## config.mk

```make
export PLATFORM = ihp-sg13g2
export DESIGN_NAME = batch_dispatch
export DESIGN_NICKNAME = d
export VERILOG_FILES = /design/src/rtl/load_store_pkg.sv /design/src/rtl/req_queue.sv /design/src/rtl/batch_dispatch.sv
export SDC_FILE = /design/constraint.sdc
export NUM_CORES = 1
export LEC_CHECK = 0
export BUFFER_PORTS_ARGS = -buffer_cell sg13g2_buf_2
export CORE_MARGIN = 18
export CORE_UTILIZATION = 50
export DETAILED_ROUTE_END_ITERATION = 16
export GPL_TIMING_DRIVEN = 1
export MAX_ROUTING_LAYER = Metal4
export PLACE_DENSITY_LB_ADDON = 0.3
export SYNTH_ARGS = -nofsm -noshare
export SYNTH_HDL_FRONTEND = slang
export SYNTH_SLANG_ARGS = --single-unit
```

## constraint.sdc

```tcl
create_clock -name clk -period 1.3 [get_ports clk]
set_input_delay 0.13 -clock clk [delete_from_list [all_inputs] [get_ports clk]]
set_output_delay 0.13 -clock clk [all_outputs]
set_load 0.01 [all_outputs]
```

## src/rtl/load_store_pkg.sv

```systemverilog
// Shared types and constants for the batch dispatcher and its request queue.
package load_store_pkg;

  typedef enum logic [2:0] {
    IDLE = 3'd0,
    ARM  = 3'd1,
    XFER = 3'd2,
    DONE = 3'd3,
    COOL = 3'd4
  } state_t;

  localparam int N_DEFAULT     = 10000;
  localparam int CBITS_DEFAULT = 14;
  localparam int PEND_MAX      = 7;

endpackage

```

## src/rtl/req_queue.sv

```systemverilog
// Turns rising edges of the upstream "tank full" level into queued batch
// requests: a saturating pending counter plus a sticky drop flag.
module req_queue
  import load_store_pkg::*;
(
  input  logic       clk,
  input  logic       rst,
  input  logic       full_in,
  input  logic       deq,
  output logic [2:0] pending,
  output logic       drop
);

  localparam logic [2:0] PMAX = 3'(PEND_MAX);

  logic full_q;
  logic req;

  assign req = full_in && !full_q;

  // A request and a dequeue on the same edge cancel, so the counter holds.
  always_ff @(posedge clk or posedge rst) begin
    if (rst) begin
      full_q  <= 1'b0;
      pending <= 3'd0;
      drop    <= 1'b0;
    end else begin
      full_q <= full_in;
      if (req && !deq) begin
        if (pending == PMAX) drop <= 1'b1;
        else                 pending <= pending + 3'd1;
      end else if (!req && deq && pending != 3'd0) begin
        pending <= pending - 3'd1;
      end
    end
  end

endmodule

```

## src/rtl/batch_dispatch.sv

```systemverilog
// Batch dispatcher: for each queued request, streams word indices 0..N-1
// under valid/ready flow control, pulses done, then cools down.
module batch_dispatch
  import load_store_pkg::*;
#(
  parameter int N        = N_DEFAULT,
  parameter int CBITS    = CBITS_DEFAULT,
  parameter int COOL_CYC = 4
) (
  input  logic             clk,
  input  logic             rst,
  input  logic             full_in,
  input  logic             out_ready,
  output logic             out_valid,
  output logic [CBITS-1:0] out_idx,
  output logic             busy,
  output logic             done,
  output logic [2:0]       pending,
  output logic             drop,
  output state_t           state_dbg
);

  // Handshake: a word transfers on a rising clk edge where out_valid && out_ready;
  // out_valid never drops and out_idx never changes until that transfer happens.

  localparam logic [CBITS-1:0] LAST  = CBITS'(N - 1);
  localparam logic [7:0]       COOL8 = 8'(COOL_CYC);

  state_t          state, state_nxt;
  logic [CBITS-1:0] idx;
  logic [7:0]       cool;
  logic             deq;
  logic             idx_inc;

  req_queue u_req_queue (
    .clk     (clk),
    .rst     (rst),
    .full_in (full_in),
    .deq     (deq),
    .pending (pending),
    .drop    (drop)
  );

  always_ff @(posedge clk or posedge rst) begin
    if (rst) state <= IDLE;
    else     state <= state_nxt;
  end

  always_comb begin
    state_nxt = state;
    deq       = 1'b0;
    out_valid = 1'b0;
    done      = 1'b0;
    idx_inc   = 1'b0;
    unique case (state)
      IDLE: begin
        if (pending != 3'd0) begin
          deq       = 1'b1;
          state_nxt = ARM;
        end
      end
      ARM: state_nxt = XFER;
      XFER: begin
        out_valid = 1'b1;
        if (out_ready) begin
          if (idx == LAST) state_nxt = DONE;
          else             idx_inc   = 1'b1;
        end
      end
      DONE: begin
        done      = 1'b1;
        state_nxt = COOL;
      end
      COOL: begin
        if (cool <= 8'd1) state_nxt = IDLE;
      end
      default: state_nxt = IDLE;
    endcase
  end

  // idx_inc is only raised below LAST, so the index can never wrap.
  always_ff @(posedge clk or posedge rst) begin
    if (rst) begin
      idx  <= '0;
      cool <= 8'd0;
    end else begin
      if (state == ARM)  idx <= '0;
      else if (idx_inc)  idx <= idx + CBITS'(1);
      if (state == DONE)                    cool <= COOL8;
      else if (state == COOL && cool != 0)  cool <= cool - 8'd1;
    end
  end

  assign out_idx   = idx;
  assign busy      = (state != IDLE);
  assign state_dbg = state;

endmodule
```

==> flow_metrics.env, run 1 <==
export IMPL_nets=244
export IMPL_setup_viol=0
export IMPL_n_fill_cell=312
export IMPL_clock_path_buffers=2
export IMPL_yosys_warnings=1
export IMPL_post_route_min_period_ns=1.21
export IMPL_synth_ff_type="dfrbpq_1"
export IMPL_synth_ff_latch_count=30
export IMPL_htreeDepth=3
export IMPL_rrSetupSlack_ns=0.09
export IMPL_die_y_um=114
export IMPL_min_to="state_dbg[0]"
export IMPL_reg2reg_from="out_idx[3]"
export IMPL_groute_usage_overall_pct=8.34
export IMPL_netlist_area_sq_um=3060
export IMPL_tap_cells=0
export IMPL_hold_depth=4
export IMPL_final_max_slew_violation_count=0
export IMPL_status="finished clean"
export IMPL_port_buffers=27
export IMPL_grt_pass1_vias=1467
export IMPL_clock_root_buffer="buf_4"
export IMPL_timing_fmax_mhz=823
export IMPL_grt_remaining_overflow=0
export IMPL_total_power_uw=2290
export IMPL_postRouteAntennaNets=0
export IMPL_switchingPower_uw=481
export IMPL_peakVddDrop_uv=13500
export IMPL_min_from="out_ready"
export IMPL_area_delta_synth_final_pct=14.0
export IMPL_wire_per_inst_um=21.3
export IMPL_cts_made_buffers=9
export IMPL_p_int_uw=1810
export IMPL_fp_dieW_um=114
export IMPL_avgSynthCellArea_sq_um=15.7
export IMPL_drv_fanout=0
export IMPL_routed_wl_mm=5.10
export IMPL_cp_data_required_time_ns=1.40
export IMPL_drv_cap=0
export IMPL_synth_cells=195
export IMPL_place_ws_ns=0.118
export IMPL_post_route_util_pct=59.3
export IMPL_fp_row_count=20
export IMPL_yosysMostFrequentCell="dfrbpq_1"
export IMPL_cp_max_fo=6
export IMPL_seq_area_frac_synth_pct=48.1
export IMPL_drive_gt1_share_pct=17.5
export IMPL_synth_top_area_cell="dfrbpq_1"
export IMPL_synth_top_area_share_pct=48.1
export IMPL_crit_start="out_idx[3]"
export IMPL_worst_slack_ns=0.0852
export IMPL_grt_pass1_wl_mm=8.55
export IMPL_diodes=0
export IMPL_leakage_uw=0.167
export IMPL_start_kind="flop"
export IMPL_worstReg2RegEnd="out_idx[0]"
export IMPL_crit_type="reg2reg"
export IMPL_cts_sinks=30
export IMPL_seq_power_share_pct=65.1
export IMPL_finalHoldViolCount=0
export IMPL_initial_utilization_pct=52.0
export IMPL_timing_final_crit_share_pct=93.4
export IMPL_grt_max_degree=9
export IMPL_first_pass_iters=4
export IMPL_synth_cell_type_count=28
export IMPL_cts_tree="done"
export IMPL_grt_antenna_before_repair=0
export IMPL_rr_worst_depth=5
export IMPL_finClkSkew_ns=0.00348
export IMPL_drt_iter0_drc=129
export IMPL_viasPerCell=6.10
export IMPL_setup_tns_final_ns=0
export IMPL_yosys_top_cells_count="dfrbpq_1 (30), inv_1 (21), nor2_1 (19)"
export IMPL_worst_pin_slew_ns=0.287
export IMPL_clk_pin_slew_worst_paths_ns=0.04
export IMPL_syn_nets=199
export IMPL_switching_share_pct=21.0
export IMPL_post_dp_hpwl_mm=3.93
export IMPL_post_cts_setup_buffers=0
export IMPL_arrival_ns=1.32
export IMPL_dieArea_sq_um=13000
export IMPL_insertion_delay_ns=0.22
export IMPL_relSlewSlack_pct=88.5
export IMPL_pwr_share_clk_pct=20.8
export IMPL_rsz0062_at_grt="no"
export IMPL_ios=28
export IMPL_power_density_nw_per_um2=657
export IMPL_core_area_sq_um=5880
export IMPL_synthTopCellsByArea="dfrbpq_1 (48%), o21ai_1 (5.3%), nor2_1 (4.5%)"
export IMPL_vias=1465
export IMPL_hold_path_class="in2reg"
export IMPL_place_gp_congestion=0.599
export IMPL_crit_path_end_kind="flop"
export IMPL_p_comb_share_pct=14.1
export IMPL_drc=0
==> kinds of logic after synthesis <==
group                  count (synthesis)  synth area share, %
multiplexers                           6                 3.56
XOR/XNOR                               4                 1.90
AND/OR/NAND/NOR                       93                 29.4
AO/OA/AOI/OAI                         34                 10.9
buffers and inverters                 28                 6.17
flip-flops                            30                 48.1
==> cell usage in the layout (no fill, tap or decap), types with 6 or more instances in the layout <==
cell type  instances
dfrbpq_1          30
buf_2             29
inv_1             22
nor2_1            19
o21ai_1           18
buf_1             11
nand2b_1          10
a21oi_1           10
nor4_1            10
buf_4              9
nand3_1            8
nor3_1             7
nand4_1            6
nand2_1            6
mux2_1             6
==> sequential cells by signal, summed over array words and instances, names as in the netlist <==
| register | cells |
|---|---|
| u_req_queue.drop | 1 |
| cool | 8 |
| out_idx | 14 |
| u_req_queue.full_q | 1 |
| u_req_queue.pending | 3 |
| state_dbg | 3 |
==> power groups by stage <==
stage	combinational, uW	sequential (uW)	clock, uW
2_1_floorplan	174	1510	0
3_3_place_gp	319	1500	0
3_5_place_dp	326	1500	0
4_1_cts	329	1490	488
5_1_grt	361	1510	530
6_report	324	1490	476
==> worst max-delay path: stages (launching register included) <==
cell and delay (ns):
dfrbpq_1 0.22, nand4_1 0.14, buf_1 0.15, or4_1 0.28, o21ai_1 0.13, mux2_1 0.18
==> final cells by class <==
cell class | instances | area [sq um] | share of cell area [%]
Clock inverter | 2 | 10.9 | 0.312
Clock buffer | 9 | 131 | 3.75
Sequential cell | 30 | 1470 | 42.2
Timing Repair Buffer | 41 | 359 | 10.3
Multi-Input combinational cell | 137 | 1400 | 40.1
Inverter | 21 | 116 | 3.33
==> worst max-delay path by stage <==
stage	to	slack [ns]	depth (start not counted)
2_1_floorplan	out_idx[0]	0.15	4
3_3_place_gp	out_idx[0]	0.14	5
3_5_place_dp	out_idx[0]	0.12	5
4_1_cts	done	0.03	5
5_1_grt	out_valid	0.02	4
6_report	out_idx[0]	0.09	5
==> stage by stage <==
step | cells | cell area, sq um | hold WS (ns)
final | 240 | 3490 | 0.174
after global routing | 240 | 3490 | 0.166
after CTS | 240 | 3480 | 0.166
after detailed placement | 228 | 3320 | 0.233
after global placement | 228 | 3320 | 0.232
after floorplan | 195 | 3060 | 0.162
==> per-layer routing <==
metal / wire [um] / global-route usage, % / up-vias
Metal5: 0 / - / -
Metal4: 123 / 0.0746 / 0
Metal3: 2290 / 9.07 / 24
Metal2: 2690 / 15.6 / 646
Metal1: - / - / 795
==> repair_timing <==
action | CTS | global route
hold buffers | 1 | 0
hold endpoints to repair | 1 | 0
endpoints found under the setup margin | 0 | 1
resized for setup | 0 | 2
No activity file was read; power rests on OpenSTA's default activity.
==> run 2, diff against run 1 <==
--- a/config.mk
+++ b/config.mk
@@ -6,7 +6,6 @@
 export NUM_CORES = 1
 export LEC_CHECK = 0
 export BUFFER_PORTS_ARGS = -buffer_cell sg13g2_buf_2
-export CORE_MARGIN = 18
 export CORE_UTILIZATION = 50
 export DETAILED_ROUTE_END_ITERATION = 16
 export GPL_TIMING_DRIVEN = 1
==> constraint.sdc (replaced) <==
create_clock -name clk -period 1.35 [get_ports clk]
set_input_delay 0.135 -clock clk [delete_from_list [all_inputs] [get_ports clk]]
set_output_delay 0.135 -clock clk [all_outputs]
set_load 0.01 [all_outputs]
==> run 2 against run 1 <==
Core utilization up 0.40 points. First-iteration DRC count down 10%. Worst setup slack better by 0.095 ns. Routed wire length up 3.4%. Global-route usage up 0.076 points. Clock power down 4%. Critical path depth unchanged. Clock skew up 0.00056 ns. Flip-flop and latch count unchanged. Register-to-register slack better by 0.09 ns. Worst hold slack better by 0.010 ns. Critical path type is now reg2out. Largest cell class unchanged.
==> flow_metrics.env, run 2 (synthesis results as in run 1) <==
export IMPL_mostFrequentLayoutCells="dfrbpq_1 (30), buf_2 (29), inv_1 (23), nor2_1 (19), o21ai_1 (18)"
export IMPL_area_delta_synth_final_pct=14.8
export IMPL_arrival_ns=1.03
export IMPL_insertion_delay_ns=0.22
export IMPL_finalHoldViolCount=0
export IMPL_min_from="out_ready"
export IMPL_peakVddDrop_uv=3930
export IMPL_htreeDepth=3
export IMPL_hold_path_class="in2reg"
export IMPL_cp_max_fo=8
export IMPL_first_pass_iters=4
export IMPL_setup_viol=0
export IMPL_crit_type="reg2out"
export IMPL_worst_slack_ns=0.180
export IMPL_drive_gt1_share_pct=17.8
export IMPL_gr_usage_metal4_pct=0.151
export IMPL_total_power_uw=2240
export IMPL_largest_reg_flops=14
export IMPL_cts_sinks=30
export IMPL_grt_metal2_usage_pct=15.0
export IMPL_drc=0
export IMPL_rr_worst_depth=5
export IMPL_relSlewSlack_pct=87.1
export IMPL_diodes=0
export IMPL_grt_busiest_layer="Metal2"
export IMPL_finClkSkew_ns=0.00404
export IMPL_routed_wl_mm=5.27
export IMPL_rsz0062_at_grt="no"
export IMPL_drv_cap=0
export IMPL_post_route_util_pct=59.7
export IMPL_tap_cells=0
export IMPL_min_to="state_dbg[0]"
export IMPL_grt_pass1_wl_mm=8.44
export IMPL_postRouteAntennaNets=0
export IMPL_worstReg2RegEnd="cool[6]"
export IMPL_clock_root_buffer="buf_4"
export IMPL_timing_final_crit_share_pct=86.7
export IMPL_grt_max_degree=9
export IMPL_clk_pin_slew_worst_paths_ns=0.04
export IMPL_grt_remaining_overflow=0
export IMPL_rrSetupSlack_ns=0.18
export IMPL_drt_iter0_drc=116
export IMPL_switchingPower_uw=484
export IMPL_wire_per_inst_um=21.9
export IMPL_final_common_cell="dfrbpq_1"
export IMPL_groute_usage_overall_pct=8.41
export IMPL_post_route_min_period_ns=1.17
export IMPL_nets=245
export IMPL_fp_row_count=20
export IMPL_status="finished clean"
export IMPL_viasPerCell=6.27
export IMPL_dieArea_sq_um=12800
export IMPL_port_buffers=27
export IMPL_ios=28
export IMPL_grt_antenna_before_repair=0
export IMPL_worst_pin_slew_ns=0.325
export IMPL_cp_data_required_time_ns=1.22
export IMPL_crit_path_end_kind="output pin"
export IMPL_seq_power_share_pct=64.5
export IMPL_start_kind="flop"
export IMPL_die_y_um=113
export IMPL_setup_tns_final_ns=0
export IMPL_initial_utilization_pct=52.0
export IMPL_cts_made_buffers=9
export IMPL_vias=1511
export IMPL_grt_pass1_vias=1450
export IMPL_power_density_nw_per_um2=637
export IMPL_leakage_uw=0.164
export IMPL_post_dp_hpwl_mm=3.91
export IMPL_place_ws_ns=0.0777
export IMPL_switching_share_pct=21.6
export IMPL_final_max_slew_violation_count=0
export IMPL_fp_dieW_um=113
export IMPL_drv_fanout=0
export IMPL_core_area_sq_um=5880
export IMPL_cts_tree="done"
export IMPL_grt_use_metal3_pct=9.66
export IMPL_timing_fmax_mhz=855
export IMPL_p_comb_share_pct=15.1
export IMPL_place_gp_congestion=0.601
export IMPL_reg2reg_from="state_dbg[2]"
export IMPL_hold_depth=4
export IMPL_p_int_uw=1750
export IMPL_clock_path_buffers=2
export IMPL_pwr_share_clk_pct=20.4
-- run 2: worst max-delay path, cell delays in order, from the launching register on --
cell,delay [ns]
dfrbpq_1,0.22
buf_2,0.14
nor2b_1,0.11
nand2_1,0.11
inv_1,0.12
buf_2,0.11
-- run 2: final cells by class --
type / count / area, sq um
clock buffer: 9 / 131
clock inverter: 2 / 10.9
sequential: 30 / 1470
fill: 321 / 2370
multi-input combinational: 137 / 1410
inverter: 21 / 114
timing repair buffer: 42 / 374
-- run 2: timing repair --
item,in CTS,in global routing
resized for setup,0,2
endpoints found under the setup margin,0,5
hold buffers,0,1
endpoints found under the hold margin,0,1
setup buffers,0,3
-- run 2: worst max path at each step --
stage,startpoint,endpoint,slack [ns],cells after the start
finish,state_dbg[1],done,0.18,5
global route,state_dbg[1],done,0.05,5
CTS,out_idx[3],out_idx[7],0.06,4
detailed placement,out_idx[3],out_idx[7],0.08,4
global placement,out_idx[3],out_idx[7],0.1,4
floorplan,out_idx[3],out_idx[0],0.20,4
-- run 2: power groups by stage --
stage | logic (uW) | clock network, uW | registers, uW
finish | 337 | 457 | 1440
global route | 372 | 518 | 1460
CTS | 320 | 474 | 1440
detailed placement | 317 | 0 | 1450
global placement | 314 | 0 | 1440
floorplan | 167 | 0 | 1450
-- run 2: stage by stage --
stage	hold slack (ns)	instances	instance area, sq um
after floorplan	0.167	195	3060
after global placement	0.238	226	3310
after detailed placement	0.238	226	3310
after CTS	0.00347	237	3450
after global routing	0.172	241	3510
final	0.184	241	3510
-- run 2: layer usage --
layer | wire length (um) | vias up
Metal1 | - | 803
Metal2 | 2810 | 675
Metal4 | 133 | 0
Metal3 | 2330 | 33
Metal5 | 0 | -
